## config.mk

```make
export PLATFORM = ihp-sg13g2
export DESIGN_NAME = note_key_encoder_flat
export DESIGN_NICKNAME = d
export VERILOG_FILES = /design/src/rtl/note_key_if.sv /design/src/rtl/note_key_encoder.sv /design/src/flat_wrapper.sv
export SDC_FILE = /design/constraint.sdc
export NUM_CORES = 1
export LEC_CHECK = 0
export BUFFER_PORTS_ARGS = -buffer_cell sg13g2_buf_2
export CAP_MARGIN = 40
export CORE_MARGIN = 17
export CORE_UTILIZATION = 45
export DETAILED_ROUTE_END_ITERATION = 8
export PLACE_DENSITY = 0.68
export SETUP_SLACK_MARGIN = 0.2
export SKIP_LAST_GASP = 1
export SLEW_MARGIN = 10
export SYNTH_ARGS = -nofsm -noshare
export SYNTH_HDL_FRONTEND = slang
export SYNTH_SLANG_ARGS = --single-unit
export TNS_END_PERCENT = 20
```

## constraint.sdc

```tcl
create_clock -name clk -period 1.62 [get_ports clk]
set_input_delay 0.243 -clock clk [delete_from_list [all_inputs] [get_ports clk]]
set_output_delay 0.243 -clock clk [all_outputs]
set_load 0.05 [all_outputs]
```

## src/rtl/note_key_if.sv

```systemverilog
// Display-side bundle carrying the accepted {TOM, nota} note code, its
// valid flag, the press/release strobes and the multi-key flag.
// The encoder drives it through the master modport; the seven-segment
// note display consumes it through the slave modport.
interface note_key_if;
    logic       TOM;
    logic [2:0] nota;
    logic       valid;
    logic       press;
    logic       release_strobe;
    logic       multi;

    modport master (
        output TOM,
        output nota,
        output valid,
        output press,
        output release_strobe,
        output multi
    );

    modport slave (
        input TOM,
        input nota,
        input valid,
        input press,
        input release_strobe,
        input multi
    );
endinterface

```

## src/rtl/note_key_encoder.sv

```systemverilog
// Note keyboard front end: synchronises the 8 raw note keys and the tone
// switch, priority-encodes the lowest pressed key, debounces presses and
// releases over DEB_CYCLES stable cycles, and presents a registered
// {TOM, nota} code with valid, press/release strobes and a multi-key flag.
module note_key_encoder #(
    parameter int DEB_CYCLES = 16,
    parameter int CNT_W      = 5
) (
    input  logic         clk,
    input  logic         rst_n,
    input  logic [7:0]   key,
    input  logic         tom_sw,
    note_key_if.master   disp
);

    typedef enum logic [1:0] {
        ST_IDLE,
        ST_DEBOUNCE,
        ST_HELD,
        ST_RELEASE
    } state_t;

    localparam logic [CNT_W-1:0] CNT_LAST = CNT_W'(DEB_CYCLES - 1);

    logic [8:0]       sync1, sync2;
    logic [7:0]       key_s;
    logic             tom_s;

    logic             any;
    logic [2:0]       idx;
    logic [3:0]       cand;
    logic             multi_n;

    state_t           state, state_n;
    logic [3:0]       ref_code, ref_n;
    logic [CNT_W-1:0] cnt, cnt_n;
    logic [3:0]       code_q, code_n;
    logic             valid_q, valid_n;
    logic             press_q, press_n;
    logic             rel_q, rel_n;
    logic             multi_q;

    // Two-flop synchroniser for the 9 asynchronous raw inputs.
    always_ff @(posedge clk or negedge rst_n) begin
        if (!rst_n) begin
            sync1 <= '0;
            sync2 <= '0;
        end else begin
            // NOTE: non-blocking assignments make both flops sample the
            // pre-edge values, giving a true two-stage pipeline.
            sync1 <= {tom_sw, key};
            sync2 <= sync1;
        end
    end

    assign key_s = sync2[7:0];
    assign tom_s = sync2[8];

    // Candidate code: lowest-numbered pressed key plus the tone bit.
    always_comb begin
        // NOTE: every output of a combinational block gets a default before
        // any branch, so no path can leave it unassigned and infer a latch.
        any     = |key_s;
        idx     = '0;
        multi_n = ($countones(key_s) > 1);
        for (int i = 7; i >= 0; i--) begin
            if (key_s[i]) begin
                idx = 3'(i);
            end
        end
        cand = {tom_s, idx};
    end

    // Debounce FSM: next state, reference/counter updates and strobes.
    always_comb begin
        state_n = state;
        ref_n   = ref_code;
        cnt_n   = cnt;
        code_n  = code_q;
        valid_n = valid_q;
        press_n = 1'b0;
        rel_n   = 1'b0;

        unique case (state)
            ST_IDLE: begin
                if (any) begin
                    ref_n   = cand;
                    cnt_n   = '0;
                    state_n = ST_DEBOUNCE;
                end
            end

            ST_DEBOUNCE: begin
                if (any) begin
                    if (cand == ref_code) begin
                        if (cnt == CNT_LAST) begin
                            code_n  = ref_code;
                            valid_n = 1'b1;
                            press_n = 1'b1;
                            state_n = ST_HELD;
                        end else begin
                            cnt_n = cnt + CNT_W'(1);
                        end
                    end else begin
                        ref_n = cand;
                        cnt_n = '0;
                    end
                end else begin
                    // A still-valid code has to debounce its release too.
                    cnt_n   = '0;
                    state_n = valid_q ? ST_RELEASE : ST_IDLE;
                end
            end

            ST_HELD: begin
                if (!any) begin
                    cnt_n   = '0;
                    state_n = ST_RELEASE;
                end else if (cand != ref_code) begin
                    // Old code stays on the display while the new one settles.
                    ref_n   = cand;
                    cnt_n   = '0;
                    state_n = ST_DEBOUNCE;
                end
            end

            ST_RELEASE: begin
                if (!any) begin
                    if (cnt == CNT_LAST) begin
                        valid_n = 1'b0;
                        rel_n   = 1'b1;
                        state_n = ST_IDLE;
                    end else begin
                        cnt_n = cnt + CNT_W'(1);
                    end
                end else if (cand == code_q) begin
                    // Short dropout of the displayed key: resume silently and
                    // re-anchor the reference so HELD compares against it.
                    ref_n   = cand;
                    state_n = ST_HELD;
                end else begin
                    ref_n   = cand;
                    cnt_n   = '0;
                    state_n = ST_DEBOUNCE;
                end
            end

            default: begin
                state_n = ST_IDLE;
            end
        endcase
    end

    // State, reference, counter and registered outputs.
    always_ff @(posedge clk or negedge rst_n) begin
        if (!rst_n) begin
            state    <= ST_IDLE;
            ref_code <= '0;
            cnt      <= '0;
            code_q   <= '0;
            valid_q  <= 1'b0;
            press_q  <= 1'b0;
            rel_q    <= 1'b0;
            multi_q  <= 1'b0;
        end else begin
            state    <= state_n;
            ref_code <= ref_n;
            cnt      <= cnt_n;
            code_q   <= code_n;
            valid_q  <= valid_n;
            press_q  <= press_n;
            rel_q    <= rel_n;
            multi_q  <= multi_n;
        end
    end

    assign disp.TOM            = code_q[3];
    assign disp.nota           = code_q[2:0];
    assign disp.valid          = valid_q;
    assign disp.press          = press_q;
    assign disp.release_strobe = rel_q;
    assign disp.multi          = multi_q;

endmodule

```

## src/flat_wrapper.sv

```systemverilog
// flat-port wrapper written by rule: the top's interface ports become plain ports
module note_key_encoder_flat 
#(
    parameter int DEB_CYCLES = 16,
    parameter int CNT_W      = 5
)
  (clk, rst_n, key, tom_sw, disp_TOM, disp_nota, disp_valid, disp_press, disp_release_strobe, disp_multi);
  note_key_if disp_i ();
  input  logic clk;
  input  logic rst_n;
  input  logic [7:0] key;
  input  logic tom_sw;
  output wire logic [$bits(disp_i.TOM)-1:0] disp_TOM;
  output wire logic [$bits(disp_i.nota)-1:0] disp_nota;
  output wire logic [$bits(disp_i.valid)-1:0] disp_valid;
  output wire logic [$bits(disp_i.press)-1:0] disp_press;
  output wire logic [$bits(disp_i.release_strobe)-1:0] disp_release_strobe;
  output wire logic [$bits(disp_i.multi)-1:0] disp_multi;
  assign disp_TOM = disp_i.TOM;
  assign disp_nota = disp_i.nota;
  assign disp_valid = disp_i.valid;
  assign disp_press = disp_i.press;
  assign disp_release_strobe = disp_i.release_strobe;
  assign disp_multi = disp_i.multi;
  note_key_encoder #(.DEB_CYCLES(DEB_CYCLES), .CNT_W(CNT_W)) u_core (.clk(clk), .rst_n(rst_n), .key(key), .tom_sw(tom_sw), .disp(disp_i));
endmodule
```

==> impl_table.tex, run 1 <==
\begin{tabular}{lr}
\hline
Metric & Value \\
\hline
\multicolumn{2}{l}{\textbf{Job}} \\
Number of maximum-capacitance constraint violations & 0 \\
\multicolumn{2}{l}{\textbf{Timing}} \\
Min Tclk post-route & 1.41 ns \\
Fraction of the cycle the final worst path needs & 0.869 \\
Upper clock frequency limit & about 710 MHz \\
Max-fanout violation count & 0 \\
RSZ-0062 raised after global routing & true \\
Slew HR & 0.907 \\
PnR worst setup slack & roughly 0.21 ns \\
Largest clock skew in the final design & 0.00401 ns \\
Final hold violation count & 0 \\
Hold Slack & approximately 0.11 ns \\
Final total negative setup slack & 0 ns \\
Slew at the pin closest to its max-slew limit & around 0.23 ns \\
Final-report max-slew violation count & 0 \\
Total setup violations reported at the end of the flow & 0 \\
\multicolumn{2}{l}{\textbf{Synthesis}} \\
Top cell type's share of synthesized area & 0.511 \\
Avg Inst Size Synth & 17.2 sq um \\
Leading post-synthesis cells by cell area & dfrbpq\_1 51\%, o21ai\_1 5.1\%, a21oi\_1 4.6\%, xnor2\_1 4.1\%, nand2\_1 3.9\% \\
Biggest area consumer among synthesized cells & dfrbpq\_1 \\
Netlist Area Pre-Place & about 3500 sq um \\
Synthesis Warnings & 1 \\
Gate Count Post-Synth & roughly 210 \\
Proportion of synthesized chip area in sequential cells & 0.511 \\
Post-synth net total & approximately 220 \\
Number of different library cells in the post-synthesis netlist & 34 \\
Flip-flop and latch count after synthesis & 37 \\
\multicolumn{2}{l}{\textbf{Worst setup path}} \\
Worst setup EP type & flop \\
Flop-to-flop setup slack & about 0.21 ns \\
Crit path max fanout & 6 \\
Endpoint required time on the critical path & $\sim$1.7 ns \\
Critical path startpoint category & flop \\
WS Path Type & flop to flop \\
WP data arrival & approximately 1.5 ns \\
\multicolumn{2}{l}{\textbf{Power and ir drop}} \\
Pwr per Cell Area & about 470 nW/um\^{}2 \\
Lkg Pwr & around 230 nW \\
Sum of internal, switching and leakage power & $\sim$1.8 mW \\
IR drop worst, VDD & just over 5 mV \\
\multicolumn{2}{l}{\textbf{Status}} \\
Run status & finished clean \\
\multicolumn{2}{l}{\textbf{Die}} \\
Number of placement rows & 22 \\
Effective utilization at floorplan & 0.483 \\
Std-Cell Core Area & about 7300 sq um \\
Number of I/O pins & 19 \\
Floorplan die area & about 15000 sq um \\
Y dimension of the die & around 120 microns \\
Well tap count & 0 \\
Horiz. Die Dim & 123 microns \\
\multicolumn{2}{l}{\textbf{Placement}} \\
Post-place setup slack & 0.142 ns \\
Post-placement cell count & about 230 \\
Global placer's final weighted congestion & between 0.4 and 0.5 \\
Number of buffers inserted by port buffering & 18 \\
Placed cell areas & between 3000 and 4000 sq um \\
Post-detailed-placement half-perimeter wirelength & 3760 microns \\
\multicolumn{2}{l}{\textbf{Global route}} \\
First-pass GRT wire length & between 8000 and 9000 microns \\
Number of global-route vias before repair & approximately 1600 \\
GRT Total Usage & 0.0491 \\
Maximum number of pins on one net before global-route repair & 9 \\
Initial antenna violation count & 0 \\
Leftover overflow at the end of global routing & 0 \\
\multicolumn{2}{l}{\textbf{Hold path}} \\
Type of the most critical hold path & primary input to flop \\
\multicolumn{2}{l}{\textbf{Routing}} \\
Drt first-iter violations & 43 \\
Total wirelength of the detailed-routed design & around 5200 microns \\
Via count & 1520 \\
Number of nets still failing antenna checks after routing & 0 \\
Wire length per cell & between 20 and 25 microns \\
Routed via count divided by cell count & 5.96 \\
Number of iterations in the first detailed-routing pass & 4 \\
Detailed-route DRC error count & 0 \\
\multicolumn{2}{l}{\textbf{Finish}} \\
Post-layout instance area & between 3000 and 4000 sq um \\
Antenna Diode Count & 0 \\
Final cell utilization of the core & 0.538 \\
Highest-count cells in the layout ignoring fill and taps & 33 x dfrbpq\_1, 25 x buf\_1, 23 x buf\_2 \\
Proportion of layout cells with a drive suffix above 1 & 0.173 \\
Nets & around 270 \\
Synthesis-to-finish area growth & 11.5\% \\
Most common library cell in the layout ignoring fill and taps & dfrbpq\_1 \\
Number of standard cells in the final layout excluding fillers & around 260 \\
\multicolumn{2}{l}{\textbf{Clock tree}} \\
CTS H-Tree Depth & 3 \\
Number of buffers created by CTS & 9 \\
Source-to-sink clock delay at the later pin of the worst-skew pair & approximately 0.22 ns \\
Deepest clock path buffer count & 2 \\
Number of hold-repair buffers added at the cts stage & 0 \\
Sink count of the clock tree & 37 \\
Clock slew at the register clock pins of the worst setup and hold paths & $\sim$0.040 ns \\
CTS tree & done \\
Clock Tree Root & buf\_4 \\
\hline
\end{tabular}
path summary, 6_finish.rpt:
kind,start,to,depth (start not counted)
max,u_core.sync2[4]$_DFF_PN0_,u_core.cnt[3]$_DFFE_PN0P_,7
min,tom_sw,u_core.sync1[8]$_DFF_PN0_,1
max reg2reg,u_core.sync2[4]$_DFF_PN0_,u_core.cnt[3]$_DFFE_PN0P_,7
min reg2reg,u_core.sync1[1]$_DFF_PN0_,u_core.sync2[1]$_DFF_PN0_,0
max in group asynchronous,rst_n,u_core.disp.press$_DFF_PN0_,3
min in group asynchronous,rst_n,u_core.sync1[5]$_DFF_PN0_,1
routing by layer:
| layer | wire, microns | GRT usage | share of wire |
|---|---|---|---|
| Metal2 | 2740 | 0.121 | 0.53 |
| Metal3 | 2360 | 0.0804 | 0.46 |
| Metal4 | 62 | 0 | 0.012 |
| Metal5 | 0 | 0 | 0 |
state kept, by name (all words and copies together), names as in the netlist:
register                    count
u_core.sync1                    9
u_core.sync2                    9
u_core.cnt                      5
u_core.code_q                   4
u_core.ref_code                 4
u_core.state                    2
u_core.disp.multi               1
u_core.disp.press               1
u_core.disp.release_strobe      1
u_core.disp.valid               1
kinds of logic after synthesis:
| kind of cell | Yosys count | share of synthesized area |
|---|---|---|
| buf+inv | 22 | 0.0573 |
| compound gates | 55 | 0.159 |
| xor+xnor | 14 | 0.0573 |
| flops | 37 | 0.511 |
| simple gates | 72 | 0.185 |
| mux | 6 | 0.0307 |
power by group:
part | total (mW) | switching, mW | internal [mW]
registers | 1.28 | 0.0183 | 1.26
clock network | 0.404 | 0.195 | 0.209
logic | 0.158 | 0.0879 | 0.0695
cell usage after synthesis:
cell      number
a21o_1         5
nand3_1        8
inv_1         11
a21oi_2        1
buf_4          4
a221oi_1       6
nor2_2         1
nor2_1        18
or3_2          1
dfrbpq_1      37
xor2_1         4
nor3_1         6
and2_1         1
nor2b_1        2
and4_1         2
buf_8          2
nand2b_2       1
a21oi_1       18
nand4_1        1
nand2_1       19
nor4_2         1
a22oi_1        5
or3_1          1
or4_1          2
buf_1          4
o21ai_1       20
xnor2_1       10
mux2_1         6
or2_1          2
nand3b_1       2
buf_2          1
and3_1         2
nand2_2        1
nand2b_1       1
final cells by class:
cell class | instances | area, sq um
Clock buffer | 9 | 131
Clock inverter | 3 | 16.3
Fill cell | 436 | 3390
Inverter | 11 | 59.9
Multi-Input combinational cell | 147 | 1540
Sequential cell | 37 | 1820
Timing Repair Buffer | 48 | 390
critical path, stage by stage (launching register included):
cell,delay [ns]
dfrbpq_1,0.22
or2_1,0.13
o21ai_1,0.15
nand3_1,0.11
a221oi_1,0.21
and4_2,0.28
o21ai_1,0.08
a22oi_1,0.10
repair_timing:
action                                  CTS  global route
setup buffers                             5             6
endpoints found under the setup margin   10            16
pin swaps                                 5             6
resized for setup                         3             5
No activity file was read; power rests on OpenSTA's default activity.
==> run 2, diff against run 1 <==
HOLD_SLACK_MARGIN = 0.15   (was default)
==> impl_table.tex, run 2 (synthesis gave the netlist of run 1 again) <==
\begin{tabular}{lr}
\hline
Metric & Value \\
\hline
\multicolumn{2}{l}{\textbf{Die}} \\
Number of I/O pins & 19 \\
Floorplan die area & between 15000 and 20000 sq um \\
Effective utilization at floorplan & 0.483 \\
Horiz. Die Dim & 123 microns \\
Well tap count & 0 \\
Y dimension of the die & around 120 microns \\
Std-Cell Core Area & 7340 sq um \\
Number of placement rows & 22 \\
\multicolumn{2}{l}{\textbf{Global route}} \\
First-pass GRT wire length & just under 9000 microns \\
Number of global-route vias before repair & 1591 \\
Maximum number of pins on one net before global-route repair & 9 \\
Initial antenna violation count & 0 \\
GRT Total Usage & 0.0501 \\
Leftover overflow at the end of global routing & 0 \\
\multicolumn{2}{l}{\textbf{Finish}} \\
Synthesis-to-finish area growth & 15.6\% \\
Proportion of layout cells with a drive suffix above 1 & 0.167 \\
Nets & $\sim$270 \\
Sequential cell area & between 1500 and 2000 sq um \\
Antenna Diode Count & 0 \\
Multi-input gate area & around 1500 sq um \\
Number of inserted filler cells in the final layout & roughly 420 \\
Biggest regs & u\_core.sync1: 9 flops, u\_core.sync2: 9 flops, u\_core.cnt: 5 flops \\
Highest-count cells in the layout ignoring fill and taps & 33 x dfrbpq\_1, 25 x buf\_1, 23 x buf\_2 \\
Most common library cell in the layout ignoring fill and taps & dfrbpq\_1 \\
\multicolumn{2}{l}{\textbf{Routing}} \\
Number of nets still failing antenna checks after routing & 0 \\
Number of iterations in the first detailed-routing pass & 4 \\
Detailed-route DRC error count & 0 \\
Total wirelength of the detailed-routed design & around 5300 microns \\
Drt first-iter violations & 41 \\
Wire length per cell & $\sim$20 microns \\
Routed via count divided by cell count & $\sim$6 \\
Via count & $\sim$1600 \\
\multicolumn{2}{l}{\textbf{Power and ir drop}} \\
Pwr per Cell Area & 452 nW/um\^{}2 \\
IR drop worst, VDD & approximately 3.3 mV \\
Lkg Pwr & between 200 and 250 nW \\
Sum of internal, switching and leakage power & between 1.5 and 2 mW \\
\multicolumn{2}{l}{\textbf{Placement}} \\
Global placer's final weighted congestion & approximately 0.47 \\
Post-detailed-placement half-perimeter wirelength & approximately 3800 microns \\
Number of buffers inserted by port buffering & 18 \\
\multicolumn{2}{l}{\textbf{Timing}} \\
Slew at the pin closest to its max-slew limit & approximately 0.23 ns \\
Max-fanout violation count & 0 \\
Upper clock frequency limit & 711 MHz \\
Slew HR & 0.908 \\
Final hold violation count & 0 \\
Min Tclk post-route & 1.41 ns \\
Final total negative setup slack & 0 ns \\
Final-report max-slew violation count & 0 \\
Largest clock skew in the final design & roughly 0.0046 ns \\
RSZ-0062 raised after global routing & true \\
Fraction of the cycle the final worst path needs & 0.868 \\
Total setup violations reported at the end of the flow & 0 \\
\multicolumn{2}{l}{\textbf{Worst setup path}} \\
Master of the slowest instance on the critical path & and4\_2 \\
Total stage count of the critical path & 7 \\
Worst setup EP type & flop \\
WP data arrival & about 1.5 ns \\
WS Path Type & flop to flop \\
R2R cell count & 7 \\
Combined buffer and inverter count along the critical path & 0 \\
Series of cell instances along the critical path & or2\_1 > o21ai\_1 > nand3\_1 > a221oi\_1 > and4\_2 > o21ai\_1 > a22oi\_1 \\
Slowest Stage Delay on Critical Path & between 0.2 and 0.3 ns \\
Endpoint required time on the critical path & 1.71 ns \\
Critical path's most frequent cell & o21ai\_1 \\
Critical path startpoint category & flop \\
Family with the most delay on the worst path & compound AO/OA/AOI/OAI gates \\
Crit path max fanout & 6 \\
\multicolumn{2}{l}{\textbf{Clock tree}} \\
Number of buffers created by CTS & 9 \\
Sink count of the clock tree & 37 \\
CTS tree & done \\
Source-to-sink clock delay at the later pin of the worst-skew pair & 0.22 ns \\
CTS H-Tree Depth & 3 \\
Clock slew at the register clock pins of the worst setup and hold paths & around 0.040 ns \\
Clock Tree Root & buf\_4 \\
Deepest clock path buffer count & 2 \\
\multicolumn{2}{l}{\textbf{Status}} \\
Run status & finished clean \\
\multicolumn{2}{l}{\textbf{Job}} \\
Number of maximum-capacitance constraint violations & 0 \\
\multicolumn{2}{l}{\textbf{Hold path}} \\
Number of cells on the worst hold path & 0 \\
Type of the most critical hold path & flop to flop \\
\hline
\end{tabular}
[run 2: cell types whose count changed in the layout (fill, tap and decap cells not counted), sizes merged]
cell	change
dlygate4sd3	+9
[run 2: path summary, 6_finish.rpt]
path                                      startpoint                     endpoint  slack [ns]
max                        u_core.sync2[4]$_DFF_PN0_    u_core.cnt[3]$_DFFE_PN0P_        0.21
min                        u_core.sync1[5]$_DFF_PN0_    u_core.sync2[5]$_DFF_PN0_        0.19
min reg2reg                u_core.sync1[5]$_DFF_PN0_    u_core.sync2[5]$_DFF_PN0_        0.19
min in group asynchronous                      rst_n    u_core.sync1[5]$_DFF_PN0_        0.25
max in group asynchronous                      rst_n  u_core.disp.press$_DFF_PN0_        0.98
max reg2reg                u_core.sync2[4]$_DFF_PN0_    u_core.cnt[3]$_DFFE_PN0P_        0.21
[run 2: worst reg2reg max path: cells and delay by family, from the launching register on]
kind / cells / stage delay, ns
flip-flops: 1 / 0.22
AND/OR/NAND/NOR: 3 / 0.52
AO/OA/AOI/OAI: 4 / 0.53
[run 2: through the flow]
| stage | cells | instance area [sq um] | hold WS [ns] | util | worst slack, ns |
|---|---|---|---|---|---|
| floorplan | 206 | 3550 | 0.184 | - | 0.256 |
| global placement | 232 | 3710 | 0.185 | 0.505 | 0.184 |
| detailed placement | 232 | 3710 | 0.184 | 0.505 | 0.142 |
| CTS | 258 | 4040 | 0.195 | 0.551 | 0.202 |
| global route | 264 | 4100 | 0.201 | 0.558 | 0.100 |
| finish | 264 | 4100 | 0.195 | 0.558 | 0.214 |
[run 2: area by class of cell]
cell class / instances / share of cell area
flip-flops and latches: 37 / 0.444
repair buffers: 57 / 0.131
inverters: 11 / 0.0146
multi-input cells: 147 / 0.375
clock buffers: 9 / 0.0319
clock inverters: 3 / 0.00398
[run 2: power by group]
part	internal (mW)	total (mW)	switching, mW
combinational	0.0811	0.171	0.0897
clock	0.209	0.404	0.195
sequential	1.26	1.28	0.0183
total	1.55	1.85	0.303
[run 2: routing by layer]
metal	routed length, microns	part of all wire	global-route usage	vias up
Metal1	-	-	-	863
Metal2	2840	0.54	0.125	681
Metal3	2350	0.45	0.0808	11
Metal4	73	0.014	0	0
Metal5	0	0	0	-
[run 2: what timing repair did]
action                                 4_1_cts  5_1_grt
hold buffers                                 9        0
pin swaps                                    5        6
gates resized for setup                      3        5
setup buffers                                5        6
endpoints found under the hold margin        9        0
setup endpoints to repair                   10       16
gates cloned                                 0        0
==> run 3, diff against run 2 <==
REMOVE_ABC_BUFFERS = 1   (was default)
==> impl_table.tex, run 3 (synthesis gave the netlist of run 1 again) <==
\begin{tabular}{lr}
\hline
Metric & Value \\
\hline
\multicolumn{2}{l}{\textbf{Status}} \\
Run status & finished clean \\
\multicolumn{2}{l}{\textbf{Power and ir drop}} \\
IR drop worst, VDD & around 5 mV \\
Pwr per Cell Area & 456 nW/um\^{}2 \\
Sum of internal, switching and leakage power & roughly 1.9 mW \\
Lkg Pwr & 223 nW \\
\multicolumn{2}{l}{\textbf{Finish}} \\
Most common library cell in the layout ignoring fill and taps & dfrbpq\_1 \\
Number of inserted filler cells in the final layout & 416 \\
Nets & 270 \\
Multi-input gate area & $\sim$1500 sq um \\
Biggest regs & u\_core.sync1: 9 flops, u\_core.sync2: 9 flops, u\_core.cnt: 5 flops \\
Antenna Diode Count & 0 \\
Highest-count cells in the layout ignoring fill and taps & 31 x dfrbpq\_1, 23 x buf\_1, 20 x o21ai\_1, 20 x buf\_2, 19 x nand2\_1 \\
Final cell utilization of the core & 0.556 \\
Proportion of layout cells with a drive suffix above 1 & 0.165 \\
Sequential cell area & about 1800 sq um \\
Synthesis-to-finish area growth & 15.1\% \\
\multicolumn{2}{l}{\textbf{Clock tree}} \\
Source-to-sink clock delay at the later pin of the worst-skew pair & 0.22 ns \\
CTS tree & done \\
Clock slew at the register clock pins of the worst setup and hold paths & roughly 0.040 ns \\
Sink count of the clock tree & 37 \\
Clock Tree Root & buf\_4 \\
CTS H-Tree Depth & 3 \\
Number of buffers created by CTS & 9 \\
Deepest clock path buffer count & 2 \\
\multicolumn{2}{l}{\textbf{Routing}} \\
Routed wire length on Metal3 & $\sim$2400 microns \\
Sum of routed wire segments on Metal2 & 2830 microns \\
Detailed-route DRC error count & 0 \\
Via count & 1600 \\
Number of iterations in the first detailed-routing pass & 4 \\
Number of nets still failing antenna checks after routing & 0 \\
Wire length per cell & slightly above 20 microns \\
Drt first-iter violations & 85 \\
Metal4 Routed Length & 110 microns \\
Total wirelength of the detailed-routed design & roughly 5400 microns \\
Routed via count divided by cell count & 6.15 \\
\multicolumn{2}{l}{\textbf{Timing}} \\
Final-report max-slew violation count & 0 \\
Final hold violation count & 0 \\
Slew HR & 0.910 \\
RSZ-0062 raised after global routing & true \\
Fraction of the cycle the final worst path needs & 0.865 \\
Largest clock skew in the final design & 0.00579 ns \\
Upper clock frequency limit & 713 MHz \\
Min Tclk post-route & between 1 and 1.5 ns \\
Max-fanout violation count & 0 \\
Slew at the pin closest to its max-slew limit & 0.226 ns \\
Total setup violations reported at the end of the flow & 0 \\
\multicolumn{2}{l}{\textbf{Global route}} \\
First-pass GRT wire length & between 8000 and 9000 microns \\
Leftover overflow at the end of global routing & 0 \\
GRT Total Usage & 0.0517 \\
Maximum number of pins on one net before global-route repair & 9 \\
Number of global-route vias before repair & about 1600 \\
Initial antenna violation count & 0 \\
\multicolumn{2}{l}{\textbf{Worst setup path}} \\
WS Path Type & flop to flop \\
Combined buffer and inverter count along the critical path & 0 \\
Family with the most delay on the worst path & simple AND/OR/NAND/NOR gates \\
Master of the slowest instance on the critical path & and4\_2 \\
Endpoint required time on the critical path & roughly 1.7 ns \\
Worst setup EP type & flop \\
Critical path startpoint category & flop \\
WP data arrival & roughly 1.5 ns \\
Flop-to-flop setup slack & roughly 0.22 ns \\
Slowest Stage Delay on Critical Path & around 0.29 ns \\
Crit path max fanout & 6 \\
Series of cell instances along the critical path & nor4\_2 > or3\_2 > nand3\_1 > a221oi\_1 > and4\_2 > o21ai\_1 > a22oi\_1 \\
\multicolumn{2}{l}{\textbf{Placement}} \\
Number of buffers inserted by port buffering & 18 \\
Global placer's final weighted congestion & $\sim$0.47 \\
Post-detailed-placement half-perimeter wirelength & 3850 microns \\
\multicolumn{2}{l}{\textbf{Hold path}} \\
Type of the most critical hold path & flop to flop \\
\multicolumn{2}{l}{\textbf{Die}} \\
Effective utilization at floorplan & 0.483 \\
Number of I/O pins & 19 \\
Y dimension of the die & $\sim$120 microns \\
Std-Cell Core Area & 7340 sq um \\
Number of placement rows & 22 \\
Floorplan die area & roughly 15000 sq um \\
Horiz. Die Dim & roughly 120 microns \\
Well tap count & 0 \\
\multicolumn{2}{l}{\textbf{Job}} \\
Number of maximum-capacitance constraint violations & 0 \\
\hline
\end{tabular}
## run 3: cell count changes in the layout (fill, tap and decap cells not counted), sizes merged
cell and delta:
buf -4
## run 3: cell type report
| cell class | instances | area share |
|---|---|---|
| clock buffer | 9 | 0.0320 |
| clock inverter | 3 | 0.00400 |
| inverter | 11 | 0.0147 |
| multi-input combinational | 147 | 0.376 |
| sequential | 37 | 0.447 |
| timing repair buffer | 53 | 0.127 |
## run 3: worst reg2reg max path, stage delays in order, from the launching register on
cell and delay [ns]:
dfrbpq_2 0.21, nor4_2 0.23, or3_2 0.16, nand3_1 0.07, a221oi_1 0.15, and4_2 0.29, o21ai_1 0.08, a22oi_1 0.09
## run 3: final timing paths
check | start | depth (start not counted) | endpoint
setup reg to reg | u_core.sync2[6]$_DFF_PN0_ | 7 | u_core.cnt[3]$_DFFE_PN0P_
max in group asynchronous | rst_n | 2 | u_core.disp.press$_DFF_PN0_
min in group asynchronous | rst_n | 1 | u_core.cnt[2]$_DFFE_PN0P_
hold / removal | u_core.sync1[7]$_DFF_PN0_ | 0 | u_core.sync2[7]$_DFF_PN0_
hold reg to reg | u_core.sync1[7]$_DFF_PN0_ | 0 | u_core.sync2[7]$_DFF_PN0_
setup / recovery | u_core.sync2[6]$_DFF_PN0_ | 7 | u_core.cnt[3]$_DFFE_PN0P_
## run 3: where the power goes
| group | internal (mW) | switching, mW | total (mW) |
|---|---|---|---|
| clock network | 0.209 | 0.200 | 0.409 |
| registers | 1.26 | 0.0215 | 1.28 |
| logic | 0.0803 | 0.0875 | 0.168 |
## run 3: per-stage QoR
| step | instance area [sq um] | setup slack [ns] | TNS, ns | hold WS, ns | cells |
|---|---|---|---|---|---|
| 4_1_cts | 4000 | 0.203 | 0 | 0.190 | 252 |
| 3_3_place_gp | 3690 | 0.193 | 0 | 0.184 | 229 |
| 6_report | 4080 | 0.218 | 0 | 0.191 | 260 |
| 5_1_grt | 4080 | 0.0724 | 0 | 0.195 | 260 |
| 3_5_place_dp | 3690 | 0.148 | 0 | 0.184 | 229 |
| 2_1_floorplan | 3400 | -0.0394 | -0.139 | 0.184 | 195 |
## run 3: metal layers
metal   vias up  part of all wire  track usage
Metal1      854                 -            -
Metal2      724              0.53        0.125
Metal3       22              0.45       0.0864
Metal4        0             0.020            0
Metal5        -                 0            0
## run 3: timing repair
item / 4_1_cts / 5_1_grt
hold endpoints to repair: 9 / 0
pin swaps: 4 / 10
endpoints found under the setup margin: 8 / 16
hold buffers: 9 / 0
resized for setup: 3 / 8
setup buffers: 2 / 8
cloned: 0 / 0
